**config.mk**
```make
export PLATFORM = asap7
export DESIGN_NAME = core_seq
export DESIGN_NICKNAME = d
export VERILOG_FILES = /design/src/rtl/core_pkg.sv /design/src/rtl/core_seq.sv
export SDC_FILE = /design/constraint.sdc
export NUM_CORES = 1
export LEC_CHECK = 0
export BUFFER_PORTS_ARGS = -buffer_cell BUFx3_ASAP7_75t_R
export CORE_MARGIN = 0.75
export CORE_UTILIZATION = 29
export CORNER = WC
export DETAILED_ROUTE_END_ITERATION = 8
export SLEW_MARGIN = 20
export SYNTH_ARGS = -nofsm -noshare
export SYNTH_HDL_FRONTEND = slang
export SYNTH_SLANG_ARGS = --single-unit
```
**constraint.sdc**
```tcl
# times in ps, capacitances in fF
create_clock -name clk -period 1360 [get_ports clk]
set_clock_uncertainty 15 [all_clocks]
set_input_delay 136 -clock clk [delete_from_list [all_inputs] [get_ports clk]]
set_output_delay 136 -clock clk [all_outputs]
set_load 3 [all_outputs]
```
**src/rtl/core_pkg.sv**
```systemverilog
// Shared definitions for the attention-core sequencer: inst word bit positions and FSM encoding.
package core_pkg;

    localparam int INST_W           = 17;
    localparam int INST_OFIFO_RD    = 16;
    localparam int INST_QK_ADDR_LSB = 12;
    localparam int INST_P_ADDR_LSB  = 8;
    localparam int INST_EXEC        = 7;
    localparam int INST_KLOAD       = 6;
    localparam int INST_QRD         = 5;
    localparam int INST_QWR         = 4;
    localparam int INST_KRD         = 3;
    localparam int INST_KWR         = 2;
    localparam int INST_PRD         = 1;
    localparam int INST_PWR         = 0;

    typedef enum logic [2:0] {
        ST_IDLE   = 3'd0,
        ST_LOAD_Q = 3'd1,
        ST_LOAD_K = 3'd2,
        ST_KLOAD  = 3'd3,
        ST_KWAIT  = 3'd4,
        ST_EXEC   = 3'd5,
        ST_DRAIN  = 3'd6,
        ST_DONE   = 3'd7
    } state_t;

endpackage

```
**src/rtl/core_seq.sv**
```systemverilog
// Sequencer for one Q*K pass of the attention core: loads qmem/kmem, loads kernels, executes, drains ofifo.
// Latency: every output is registered; MAC bits trail their SRAM reads by one cycle.
// Backpressure: in_ready only in the load states, stalls on in_valid=0; drain stalls on fifo_valid=0.
module core_seq
    import core_pkg::*;
#(
    parameter int COL   = 8,
    parameter int BW    = 8,
    parameter int PR    = 16,
    parameter int KWAIT = 8
) (
    input  logic               clk,
    input  logic               reset,
    input  logic               start,
    input  logic [4:0]         nq,
    input  logic [PR*BW-1:0]   in_data,
    input  logic               in_valid,
    output logic               in_ready,
    input  logic               fifo_valid,
    output logic [PR*BW-1:0]   mem_in,
    output logic [INST_W-1:0]  inst,
    output logic               busy,
    output logic               done
);

    localparam int WCW = $clog2(KWAIT + 1);

    state_t              state_q, state_d;
    logic [4:0]          nq_q, nq_d;
    logic [4:0]          idx_q, idx_d;
    logic [4:0]          pcnt_q, pcnt_d;
    logic [WCW-1:0]      wcnt_q, wcnt_d;
    logic [PR*BW-1:0]    mem_in_q, mem_in_d;
    logic [INST_W-1:0]   inst_q, inst_d;
    logic                in_ready_q, in_ready_d;
    logic                busy_q, busy_d;
    logic                done_q, done_d;
    logic                dly_exec_q, dly_exec_d;
    logic                dly_kload_q, dly_kload_d;
    logic                dly_pwr_q, dly_pwr_d;
    logic [3:0]          dly_paddr_q, dly_paddr_d;

    logic xfer, last_q, last_col, drain_en, rd_issue;

    always_comb begin
        state_d     = state_q;
        nq_d        = nq_q;
        idx_d       = idx_q;
        pcnt_d      = pcnt_q;
        wcnt_d      = wcnt_q;
        mem_in_d    = mem_in_q;
        // Address fields hold across idle/stall cycles; only the strobe bits self-clear.
        inst_d      = inst_q;
        inst_d[INST_OFIFO_RD] = 1'b0;
        inst_d[7:0] = '0;
        dly_exec_d  = 1'b0;
        dly_kload_d = 1'b0;
        dly_pwr_d   = 1'b0;
        dly_paddr_d = dly_paddr_q;

        xfer     = in_valid & in_ready_q;
        last_q   = (idx_q == nq_q - 5'd1);
        last_col = (idx_q == 5'(COL - 1));
        drain_en = (state_q == ST_EXEC) || (state_q == ST_DRAIN);
        rd_issue = drain_en && fifo_valid && (pcnt_q < nq_q);

        unique case (state_q)
            ST_IDLE: begin
                if (start) begin
                    if (nq == 5'd0) begin
                        state_d = ST_DONE;
                    end else begin
                        nq_d    = nq;
                        idx_d   = '0;
                        pcnt_d  = '0;
                        state_d = ST_LOAD_Q;
                    end
                end
            end
            ST_LOAD_Q: begin
                if (xfer) begin
                    mem_in_d                          = in_data;
                    inst_d[INST_QWR]                  = 1'b1;
                    inst_d[INST_QK_ADDR_LSB +: 4]     = idx_q[3:0];
                    if (last_q) begin
                        idx_d   = '0;
                        state_d = ST_LOAD_K;
                    end else begin
                        idx_d = idx_q + 5'd1;
                    end
                end
            end
            ST_LOAD_K: begin
                if (xfer) begin
                    mem_in_d                          = in_data;
                    inst_d[INST_KWR]                  = 1'b1;
                    inst_d[INST_QK_ADDR_LSB +: 4]     = idx_q[3:0];
                    if (last_col) begin
                        idx_d   = '0;
                        state_d = ST_KLOAD;
                    end else begin
                        idx_d = idx_q + 5'd1;
                    end
                end
            end
            ST_KLOAD: begin
                inst_d[INST_KRD]              = 1'b1;
                inst_d[INST_QK_ADDR_LSB +: 4] = idx_q[3:0];
                dly_kload_d                   = 1'b1;
                if (last_col) begin
                    idx_d   = '0;
                    wcnt_d  = '0;
                    state_d = ST_KWAIT;
                end else begin
                    idx_d = idx_q + 5'd1;
                end
            end
            ST_KWAIT: begin
                // The first cycle here carries the last kernel-load bit, so the
                // count runs one past KWAIT to leave KWAIT fully idle cycles.
                if (wcnt_q == WCW'(KWAIT)) begin
                    state_d = ST_EXEC;
                end else begin
                    wcnt_d = wcnt_q + 1'b1;
                end
            end
            ST_EXEC: begin
                inst_d[INST_QRD]              = 1'b1;
                inst_d[INST_QK_ADDR_LSB +: 4] = idx_q[3:0];
                dly_exec_d                    = 1'b1;
                if (last_q) begin
                    idx_d   = '0;
                    state_d = ST_DRAIN;
                end else begin
                    idx_d = idx_q + 5'd1;
                end
            end
            ST_DRAIN: begin
                if ((pcnt_q == nq_q) || (rd_issue && (pcnt_q == nq_q - 5'd1))) begin
                    state_d = ST_DONE;
                end
            end
            ST_DONE: begin
                state_d = ST_IDLE;
            end
            default: state_d = ST_IDLE;
        endcase

        if (rd_issue) begin
            inst_d[INST_OFIFO_RD] = 1'b1;
            pcnt_d                = pcnt_q + 5'd1;
            dly_pwr_d             = 1'b1;
            dly_paddr_d           = pcnt_q[3:0];
        end

        inst_d[INST_EXEC]  = dly_exec_q;
        inst_d[INST_KLOAD] = dly_kload_q;
        if (dly_pwr_q) begin
            inst_d[INST_PWR]             = 1'b1;
            inst_d[INST_P_ADDR_LSB +: 4] = dly_paddr_q;
        end

        in_ready_d = (state_d == ST_LOAD_Q) || (state_d == ST_LOAD_K);
        busy_d     = (state_d != ST_IDLE);
        done_d     = (state_q == ST_DONE);
    end

    always_ff @(posedge clk) begin
        if (reset) begin
            state_q     <= ST_IDLE;
            nq_q        <= '0;
            idx_q       <= '0;
            pcnt_q      <= '0;
            wcnt_q      <= '0;
            mem_in_q    <= '0;
            inst_q      <= '0;
            in_ready_q  <= 1'b0;
            busy_q      <= 1'b0;
            done_q      <= 1'b0;
            dly_exec_q  <= 1'b0;
            dly_kload_q <= 1'b0;
            dly_pwr_q   <= 1'b0;
            dly_paddr_q <= '0;
        end else begin
            state_q     <= state_d;
            nq_q        <= nq_d;
            idx_q       <= idx_d;
            pcnt_q      <= pcnt_d;
            wcnt_q      <= wcnt_d;
            mem_in_q    <= mem_in_d;
            inst_q      <= inst_d;
            in_ready_q  <= in_ready_d;
            busy_q      <= busy_d;
            done_q      <= done_d;
            dly_exec_q  <= dly_exec_d;
            dly_kload_q <= dly_kload_d;
            dly_pwr_q   <= dly_pwr_d;
            dly_paddr_q <= dly_paddr_d;
        end
    end

    assign in_ready = in_ready_q;
    assign mem_in   = mem_in_q;
    assign inst     = inst_q;
    assign busy     = busy_q;
    assign done     = done_q;

endmodule

```
==> results.py, run 1 <==
metrics = {
    "status": {
        "status": "finished clean",
    },
    "clock_network": {
        "clockBufferDepth": 2,
        "cts_sinks": 173,
        "cts-buffers-inserted": 17,
        "cts_hold_buf": 0,
        "clk_pin_slew_worst_paths_ps": 27,
        "tritoncts": "done",
        "cts-root-buf": "BUFx4",
        "clk_latency_ps": 132,
        "ctsResizeCount": 0,
        "cts_setup_buffers": 0,
        "ctsHtreeMaxLevel": 4,
    },
    "setup_path": {
        "rrSetupSlack_ps": 706,
        "cpLargestDelayFamily": "flip-flops",
        "max_stage_delay_ps": 165,
        "end_kind": "flop",
        "path_cells": "XNOR2x2 -> OR3x1 -> BUFx6f -> BUFx24 -> NAND2x1 -> OA211x2",
        "crit_slowest_cell": "DFFHQNx1",
        "criticalPathCategory": "flop to flop",
        "timing.rr.end": "mem_in[127]",
        "worstPathArrival_ps": 752,
        "timing.rr.start": "state_q[1]",
        "cp-start-kind": "flop",
        "worstPathRequired_ps": 1458,
        "crit_buf_inv": 2,
        "critical_path.max_fanout": 50,
        "worstRegToRegCells": 6,
        "worstSetupStartpoint": "state_q[1]",
        "setup.worst_path.end": "mem_in[127]",
        "cp_num_cells": 6,
    },
    "sta": {
        "fmaxAchievable_mhz": 1530,
        "slew_headroom_pct": 23.9,
        "layout_setup_ws_ps": 706,
        "finalMaxSlewViolations": 0,
        "hold_slack_ps": 26.6,
        "tightest_slew_ps": 243,
        "period_share_pct": 48.1,
        "fin_crit_ps": 654,
        "hold_viol": 0,
        "setup_violations": 0,
        "finalSetupTns_ps": 0,
        "rsz0062_at_grt": "no",
    },
    "pwr": {
        "combPwrFrac_pct": 20.0,
        "switching_power_mw": 0.0782,
        "p_int_mw": 0.227,
        "power.total_mw": 0.307,
        "power_density_mw_per_mm2": 2170,
        "seq_power_share_pct": 44.9,
        "swShare_pct": 25.4,
        "pwr-share-clk_pct": 35.1,
        "p_leak_nw": 2180,
        "peakVddDrop_mv": 0.847,
    },
    "grt": {
        "grt_pass1_vias": 7532,
        "grt_util_all_layers_pct": 6.32,
        "grt_overflow": 0,
        "grt_max_degree": 95,
        "grt_pass1_wl_mm": 3.82,
    },
    "synth": {
        "synth_top_flop_cell": "DFFHQNx1",
        "syn-cell-area_um2": 121,
        "yosysSeqAreaShare_pct": 41.9,
        "synth_fp_nets": 1134,
        "synth_cell_types": 41,
        "synthTopCellsByArea": "DFFHQNx1 (42%), OA211x2 (14%), NAND2x1 (11%)",
        "yosys_register_bits": 173,
        "synthArstFlopShare_pct": 0,
        "synth_cells": 996,
        "yosysWarnings": 1,
        "synth_largest_area_cell": "DFFHQNx1",
        "postSynthAreaPerCell_um2": 0.121,
        "synth_top_area_share_pct": 41.9,
    },
    "place": {
        "port_buffers": 284,
        "dp.cells": 1235,
        "dp_hpwl_mm": 1.83,
        "pre_cts_slack_ps": 728,
        "gp_congestion": 0.546,
    },
    "floorplanning": {
        "initial_core_util_pct": 29.2,
        "die_area_um2": 479,
        "fp-row-count": 75,
        "fp.dieH_um": 21.9,
        "ios": 286,
        "die_w_um": 21.9,
        "core_area_um2": 412,
    },
    "flow_run": {
        "drv_cap": 0,
    },
    "detailed_routing": {
        "wirelength_mm": 2.48,
        "detail-route-antenna-nets": 0,
        "wire_per_inst_um": 1.96,
        "drt-m2-wl_um": 961,
        "drt_iter0_drc": 238,
        "wl_m3_mm": 1.09,
        "m4_length_um": 244,
        "remaining_drc_errors": 0,
        "via_per_inst": 6.36,
        "drtPass1Iterations": 4,
        "vias": 8052,
    },
    "finish": {
        "antenna_cells": 0,
        "stdcell_count": 1267,
        "drive_gt1_share_pct": 47.0,
        "layout.nets": 1243,
        "syn_to_final_growth_pct": 17.6,
    },
    "hold_path": {
        "hold_class": "primary input to flop",
    },
}
## worst reg2reg max path, delay by kind of cell, from the launching register on
family | cells | stage delay [ps]
AO/OA/AOI/OAI | 1 | 41
XOR/XNOR | 1 | 83
buffers and inverters | 2 | 179
AND/OR/NAND/NOR | 2 | 154
flip-flops | 1 | 165
## logic make-up after synthesis
family	Yosys count	synth area share (%)
flops	173	41.9
buf+inv	375	19.0
other cells	1	0.0363
xor+xnor	15	2.03
compound gates	198	19.5
simple gates	234	17.5
## Yosys cell counts, types with 2 or more instances
master,instances
AND3x2,2
DFFHQNx1,173
AOI221x1,2
OA21x2,7
AND2x2,16
OA22x2,3
AO32x1,5
XNOR2x1,3
BUFx6f,4
BUFx2,181
NAND3x1,5
OA31x2,2
AO221x1,2
AOI21x1,7
OR4x1,8
INVx1,171
BUFx3,17
NAND2x1,153
AO21x1,13
OA211x2,146
NOR2x1,16
OR3x1,13
AND4x1,5
XOR2x2,3
AND3x1,8
XNOR2x2,9
OR2x2,5
OAI21x1,3
OR5x1,2
## layer usage
metal | share of wire, % | GRT usage (%) | vias to the layer above
M3 | 44 | 11.0 | 480
M1 | - | - | 3276
M2 | 39 | 13.8 | 4097
M5 | 7.4 | 3.51 | 0
M6 | 0 | 0 | 0
M4 | 9.8 | 3.07 | 199
M7 | 0 | 0 | -
## power groups by stage
stage               Combinational [mW]  Sequential, mW  Clock (mW)
floorplan                       0.0494           0.141           0
global placement                0.0610           0.142           0
detailed placement              0.0615           0.142           0
CTS                             0.0618           0.138       0.110
global route                    0.0646           0.138       0.115
finish                          0.0615           0.138       0.108
## how the worst min path moves through the flow
stage                start         end  slack (ps)  depth (start not counted)
5_1_grt        in_data[49]  mem_in[49]           8                          2
6_report       in_data[41]  mem_in[41]          27                          2
3_5_place_dp      inst[16]     inst[0]          66                          1
2_1_floorplan     inst[16]     inst[0]          63                          1
3_3_place_gp       inst[5]     inst[7]          67                          1
4_1_cts        in_data[41]  mem_in[41]          22                          2
## layout by cell type, fill, tap and decap left out, types with 4 or more instances in the layout
| master | synthesis | routed |
|---|---|---|
| AND2x2 | 16 | 16 |
| AND3x1 | 8 | 8 |
| AND4x1 | 5 | 5 |
| AO21x1 | 13 | 13 |
| AO32x1 | 5 | 5 |
| AOI21x1 | 7 | 7 |
| BUFx10 | 0 | 18 |
| BUFx2 | 181 | 4 |
| BUFx3 | 17 | 285 |
| DFFHQNx1 | 173 | 173 |
| INVx1 | 171 | 170 |
| NAND2x1 | 153 | 153 |
| NAND3x1 | 5 | 5 |
| NOR2x1 | 16 | 16 |
| OA211x2 | 146 | 146 |
| OA21x2 | 7 | 7 |
| OR2x2 | 5 | 5 |
| OR3x1 | 13 | 13 |
| OR4x1 | 8 | 8 |
| XNOR2x2 | 9 | 9 |
## sequential cells by signal (all words and copies together) (netlist names)
signal	cells
busy	1
done	1
mem_in	128
pcnt_q	5
wcnt_q	4
state_q	3
inst	16
in_ready	1
idx_q	5
nq_q	5
dly_paddr_q	4
## per-stage QoR
step	cell area [um2]	utilization [%]
floorplan	121	-
global placement	135	32.8
detailed placement	136	32.9
CTS	141	34.3
global route	142	34.4
finish	142	34.4
## cell type report
class,count,area (um2)
clock buffer,26,5.15
clock inverter,5,0.467
inverter,173,7.65
tie,1,0.0437
sequential,173,50.4
timing repair buffer,292,26.4
multi-input combinational,447,47.2
fill,1900,271
tap,150,4.37
Note: power is estimated with default switching activity, not from simulation.
==> run 2: changes to the inputs <==
Settings changed: ABC_AREA from default to 1.
Clock period 1360 ps to 560 ps, I/O delays scaled along.
==> results.py, run 2 <==
metrics = {
    "synth": {
        "synth_fp_nets": 1180,
        "synth_top_flop_cell": "DFFHQNx1",
        "yosysWarnings": 1,
        "synthArstFlopShare_pct": 0,
        "synth_cell_types": 36,
        "postSynthAreaPerCell_um2": 0.121,
        "synth_largest_area_cell": "DFFHQNx1",
        "yosysMostFrequentCell": "INVx1",
        "synth_top_area_share_pct": 40.0,
        "synthTopCellsByArea": "DFFHQNx1 (40%), OA211x2 (13%), OR3x1 (9.3%)",
        "synth_cells": 1042,
        "syn-cell-area_um2": 126,
        "yosys_register_bits": 173,
        "yosys-top-cells-count": "INVx1 (177), DFFHQNx1 (173), OA211x2 (139), OR3x1 (134), BUFx3 (125)",
        "yosysSeqAreaShare_pct": 40.0,
    },
    "pwr": {
        "power_density_mw_per_mm2": 4790,
        "p_leak_nw": 2420,
        "peakVddDrop_mv": 2.73,
    },
    "sta": {
        "period_share_pct": 96.3,
        "hold_viol": 0,
        "fmaxAchievable_mhz": 1860,
        "slew_headroom_pct": 17.4,
        "hold_slack_ps": 16.6,
        "tightest_slew_ps": 264,
        "fin_crit_ps": 539,
        "setup_violations": 0,
        "finalMaxSlewViolations": 0,
        "finalSetupTns_ps": 0,
        "rsz0062_at_grt": "no",
    },
    "floorplanning": {
        "core_area_um2": 427,
        "die_w_um": 22.3,
        "ios": 286,
        "fp.dieH_um": 22.3,
        "fp-row-count": 76,
        "die_area_um2": 499,
        "initial_core_util_pct": 29.5,
    },
    "setup_path": {
        "criticalPathCategory": "flop to flop",
        "end_kind": "flop",
        "crit_slowest_cell": "DFFHQNx1",
        "critical_path.max_fanout": 76,
        "worstPathArrival_ps": 647,
        "max_stage_delay_ps": 129,
        "path_cells": "INVx2 -> AND3x2 -> NOR2x2 -> BUFx5 -> OR3x1 -> OA211x2",
        "crit_buf_inv": 2,
        "worstPathRequired_ps": 668,
        "cpLargestDelayFamily": "simple AND/OR/NAND/NOR gates",
        "cp-start-kind": "flop",
    },
    "finish": {
        "final_cell_mix": "BUFx3 (287), BUFx2 (286), INVx1 (176)",
        "syn_to_final_growth_pct": 30.9,
        "fill_cells": 1970,
        "antenna_cells": 0,
        "drive_gt1_share_pct": 57.1,
        "layout.area.seq_um2": 50.4,
        "largest_reg_flops": 128,
        "layout.nets": 1571,
        "final_common_cell": "BUFx3",
        "multiInputGateArea_um2": 49.0,
        "fin_util_pct": 38.7,
    },
    "detailed_routing": {
        "drtPass1Iterations": 4,
        "via_per_inst": 6.31,
        "highest_layer": "M5",
        "detail-route-antenna-nets": 0,
        "drt_iter0_drc": 346,
        "vias": 10100,
        "wire_per_inst_um": 1.90,
        "drt-m2-wl_mm": 1.16,
        "wirelength_mm": 3.03,
        "wl_m3_mm": 1.43,
        "remaining_drc_errors": 0,
        "m4_length_um": 301,
    },
    "clock_network": {
        "ctsHtreeMaxLevel": 4,
        "tritoncts": "done",
        "clockBufferDepth": 2,
        "cts_sinks": 173,
        "clk_pin_slew_worst_paths_ps": 25,
        "cts_setup_buffers": 0,
        "clk_latency_ps": 132,
        "cts-buffers-inserted": 17,
        "cts-root-buf": "BUFx4",
    },
    "flow_run": {
        "drv_cap": 0,
    },
    "grt": {
        "grt_pass1_vias": 9610,
        "grt_pass1_wl_mm": 4.74,
        "grt_max_degree": 78,
        "grt_util_all_layers_pct": 7.39,
        "grt_overflow": 0,
    },
    "place": {
        "port_buffers": 284,
        "gp_congestion": 0.539,
        "dp_hpwl_mm": 2.01,
    },
    "status": {
        "status": "finished clean",
    },
    "hold_path": {
        "hold_class": "primary input to flop",
    },
}
[run 2: cell count changes after synthesis, moves of 8 or more]
| cell | delta |
|---|---|
| NOR2x2 | +9 |
| BUFx3 | +108 |
| BUFx6f | +12 |
| BUFx2 | -114 |
| OAI21x1 | +8 |
| AOI21x1 | +10 |
| OR3x1 | +121 |
| NOR2x1 | +23 |
| NAND2x1 | -122 |
| OA21x2 | +13 |
[run 2: report_power, final]
part           total [mW]  switching [mW]  internal, mW
Combinational       0.201           0.103        0.0961
Sequential          0.327         0.00779         0.318
Clock               0.263           0.110         0.153
Total               0.790           0.220         0.567
[run 2: cell families after synthesis]
logic type             share of synthesized area, %
XOR/XNOR                                       1.56
AND/OR/NAND/NOR                                18.7
flip-flops                                     40.0
other                                        0.0347
AO/OA/AOI/OAI                                  18.5
buffers and inverters                          21.1
[run 2: final cells by class]
type | count | area share [%]
timing repair buffer | 581 | 28.6
inverter | 186 | 5.07
clock buffer | 26 | 3.12
sequential | 173 | 30.6
tie | 1 | 0.0265
multi-input combinational | 473 | 29.7
clock inverter | 5 | 0.283
tap | 152 | 2.69
[run 2: timing repair]
action	4_1_cts	5_1_grt
resized for setup	0	0
hold buffers	266	12
endpoints found under the hold margin	152	8
[run 2: metal layers]
metal / global-route usage [%] / vias up
M3: 14.2 / 622
M2: 16.2 / 5250
M7: 0 / -
M5: 2.62 / 0
M4: 3.26 / 188
M6: 0 / 0
M1: - / 4024
[run 2: worst min-delay path: stages]
cell and delay (ps):
BUFx2 19, BUFx3 29, INVx1 12, AND2x2 32, OAI21x1 20, AOI21x1 14
[run 2: worst paths after layout]
check | start | end | slack, ps | cells after the start
max reg2reg | state_q[0] | mem_in[118] | 21 | 6
max | state_q[0] | mem_in[118] | 21 | 6
min reg2reg | inst[11] | inst[11] | 63 | 1
min | start | in_ready | 17 | 6
[run 2: stage by stage]
step                      power (mW)  std cells  area [um2]  worst slack (ps)
after CTS                      0.796       1585         164              46.7
after global placement         0.511       1288         139              58.5
after floorplan                0.487       1042         126               101
final                          0.790       1597         165              20.9
after global routing           0.816       1597         165              9.13
after detailed placement       0.511       1288         139              53.1
==> run 3: changes to the inputs <==
Settings changed: CORE_UTILIZATION 29 to 30, SETUP_SLACK_MARGIN from default to 30.0.
==> results.py, run 3 (synthesized netlist as in run 2, its figures left out) <==
metrics = {
    "finish": {
        "drive_gt1_share_pct": 57.1,
        "fill_cells": 1897,
        "layout.nets": 1568,
        "multiInputGateArea_um2": 49.0,
        "final_cell_mix": "BUFx3 (286), BUFx2 (285), INVx1 (176)",
        "syn_to_final_growth_pct": 30.5,
        "largest_reg_flops": 128,
        "stdcell_count": 1593,
        "final_common_cell": "BUFx3",
        "layout.area.seq_um2": 50.5,
        "antenna_cells": 0,
    },
    "pwr": {
        "seq_power_share_pct": 42.0,
        "peakVddDrop_mv": 2.27,
        "swShare_pct": 28.4,
        "pwr-share-clk_pct": 32.1,
        "power_density_mw_per_mm2": 4730,
        "p_leak_nw": 2400,
        "p_int_mw": 0.554,
        "switching_power_mw": 0.221,
        "combPwrFrac_pct": 25.9,
    },
    "sta": {
        "finalMaxSlewViolations": 0,
        "tightest_slew_ps": 183,
        "fmaxAchievable_mhz": 1910,
        "setup_violations": 0,
        "rsz0062_at_grt": "no",
        "period_share_pct": 93.3,
        "hold_slack_ps": 17.0,
        "slew_headroom_pct": 42.8,
        "hold_viol": 0,
        "finalSetupTns_ps": 0,
        "layout_setup_ws_ps": 37.5,
        "fin_crit_ps": 522,
    },
    "detailed_routing": {
        "vias": 10000,
        "wirelength_mm": 3.05,
        "via_per_inst": 6.30,
        "wire_per_inst_um": 1.91,
        "drtPass1Iterations": 4,
        "drt_iter0_drc": 303,
        "remaining_drc_errors": 0,
        "detail-route-antenna-nets": 0,
    },
    "clock_network": {
        "cts-root-buf": "BUFx4",
        "clockBufferDepth": 2,
        "clk_pin_slew_worst_paths_ps": 26,
        "tritoncts": "done",
        "ctsHtreeMaxLevel": 4,
        "cts-buffers-inserted": 17,
        "clk_latency_ps": 139,
        "cts_sinks": 173,
    },
    "hold_path": {
        "hold_class": "primary input to flop",
        "min_from": "nq[2]",
        "whs_path_depth": 5,
        "hold_path_end": "nq_q[2]",
    },
    "setup_path": {
        "max_stage_delay_ps": 121,
        "timing.rr.start": "state_q[0]",
        "worstPathArrival_ps": 636,
        "worstSetupStartpoint": "state_q[0]",
        "end_kind": "flop",
        "criticalPathCategory": "flop to flop",
        "worstRegToRegCells": 7,
        "rrSetupSlack_ps": 38,
        "worstPathRequired_ps": 673,
        "cp-start-kind": "flop",
        "timing.rr.end": "mem_in[29]",
        "crit_slowest_cell": "DFFHQNx2",
        "critical_path.max_fanout": 54,
        "path_cells": "INVx2 -> AND3x2 -> NOR2x2 -> BUFx6f -> BUFx10 -> OR3x1 -> OA211x2",
    },
    "floorplanning": {
        "initial_core_util_pct": 30.4,
        "die_w_um": 22.0,
        "die_area_um2": 484,
        "fp.dieH_um": 22.0,
        "fp-row-count": 75,
        "ios": 286,
        "core_area_um2": 414,
    },
    "place": {
        "port_buffers": 284,
        "dp.cells": 1287,
        "dp_hpwl_mm": 2.01,
        "gp_congestion": 0.538,
        "pre_cts_slack_ps": 47.5,
    },
    "grt": {
        "grt_max_degree": 68,
        "grt_util_all_layers_pct": 7.70,
        "grt_pass1_wl_mm": 4.73,
        "grt_pass1_vias": 9615,
        "grt_overflow": 0,
    },
    "flow_run": {
        "drv_cap": 0,
    },
    "status": {
        "status": "finished clean",
    },
}
## run 3: routing by layer
metal	wire [um]	GRT usage, %	vias up
M7	0	0	-
M6	0	0	0
M5	169	2.94	0
M4	306	3.57	203
M3	1440	15.0	598
M2	1130	16.3	5221
M1	-	-	4017
## run 3: layout make-up
type	instances	area share, %
inverter	186	5.09
sequential	173	30.7
clock inverter	7	0.355
tap	150	2.66
clock buffer	25	2.84
tie	1	0.0266
multi-input combinational	473	29.8
timing repair buffer	578	28.6
## run 3: what timing repair did
item                       4_1_cts  5_1_grt
setup buffers                    0        1
hold buffers                   265        8
setup endpoints to repair        0       58
resized for setup                0        4
hold endpoints to repair       152        8
## run 3: critical path: cells and delay by family (launching register included)
kind | cells | cell delay (ps)
AOI/OAI and AO/OA | 1 | 54
buffers and inverters | 3 | 146
DFF | 1 | 121
and+or+nand+nor | 3 | 145
## run 3: through the flow
stage          power, mW  cell area, um2  utilization, %
4_1_cts            0.783             164            39.5
3_3_place_gp       0.512             139            33.6
2_1_floorplan      0.487             126               -
6_report           0.777             165            39.7
3_5_place_dp       0.512             139            33.6
5_1_grt            0.805             165            39.7
## run 3: power by group through the flow
stage,clock (mW),sequential (mW),combinational [mW]
floorplan,0,0.335,0.152
global placement,0,0.337,0.175
detailed placement,0,0.337,0.175
CTS,0.256,0.326,0.201
global route,0.267,0.327,0.211
finish,0.249,0.326,0.202
## run 3: worst max-delay path by stage
stage / end / slack, ps / cells after the start
detailed placement: mem_in[122] / 47 / 7
floorplan: dly_paddr_q[0] / 101 / 9
finish: mem_in[29] / 38 / 7
global route: mem_in[29] / 31 / 7
CTS: mem_in[122] / 40 / 7
global placement: mem_in[0] / 55 / 7
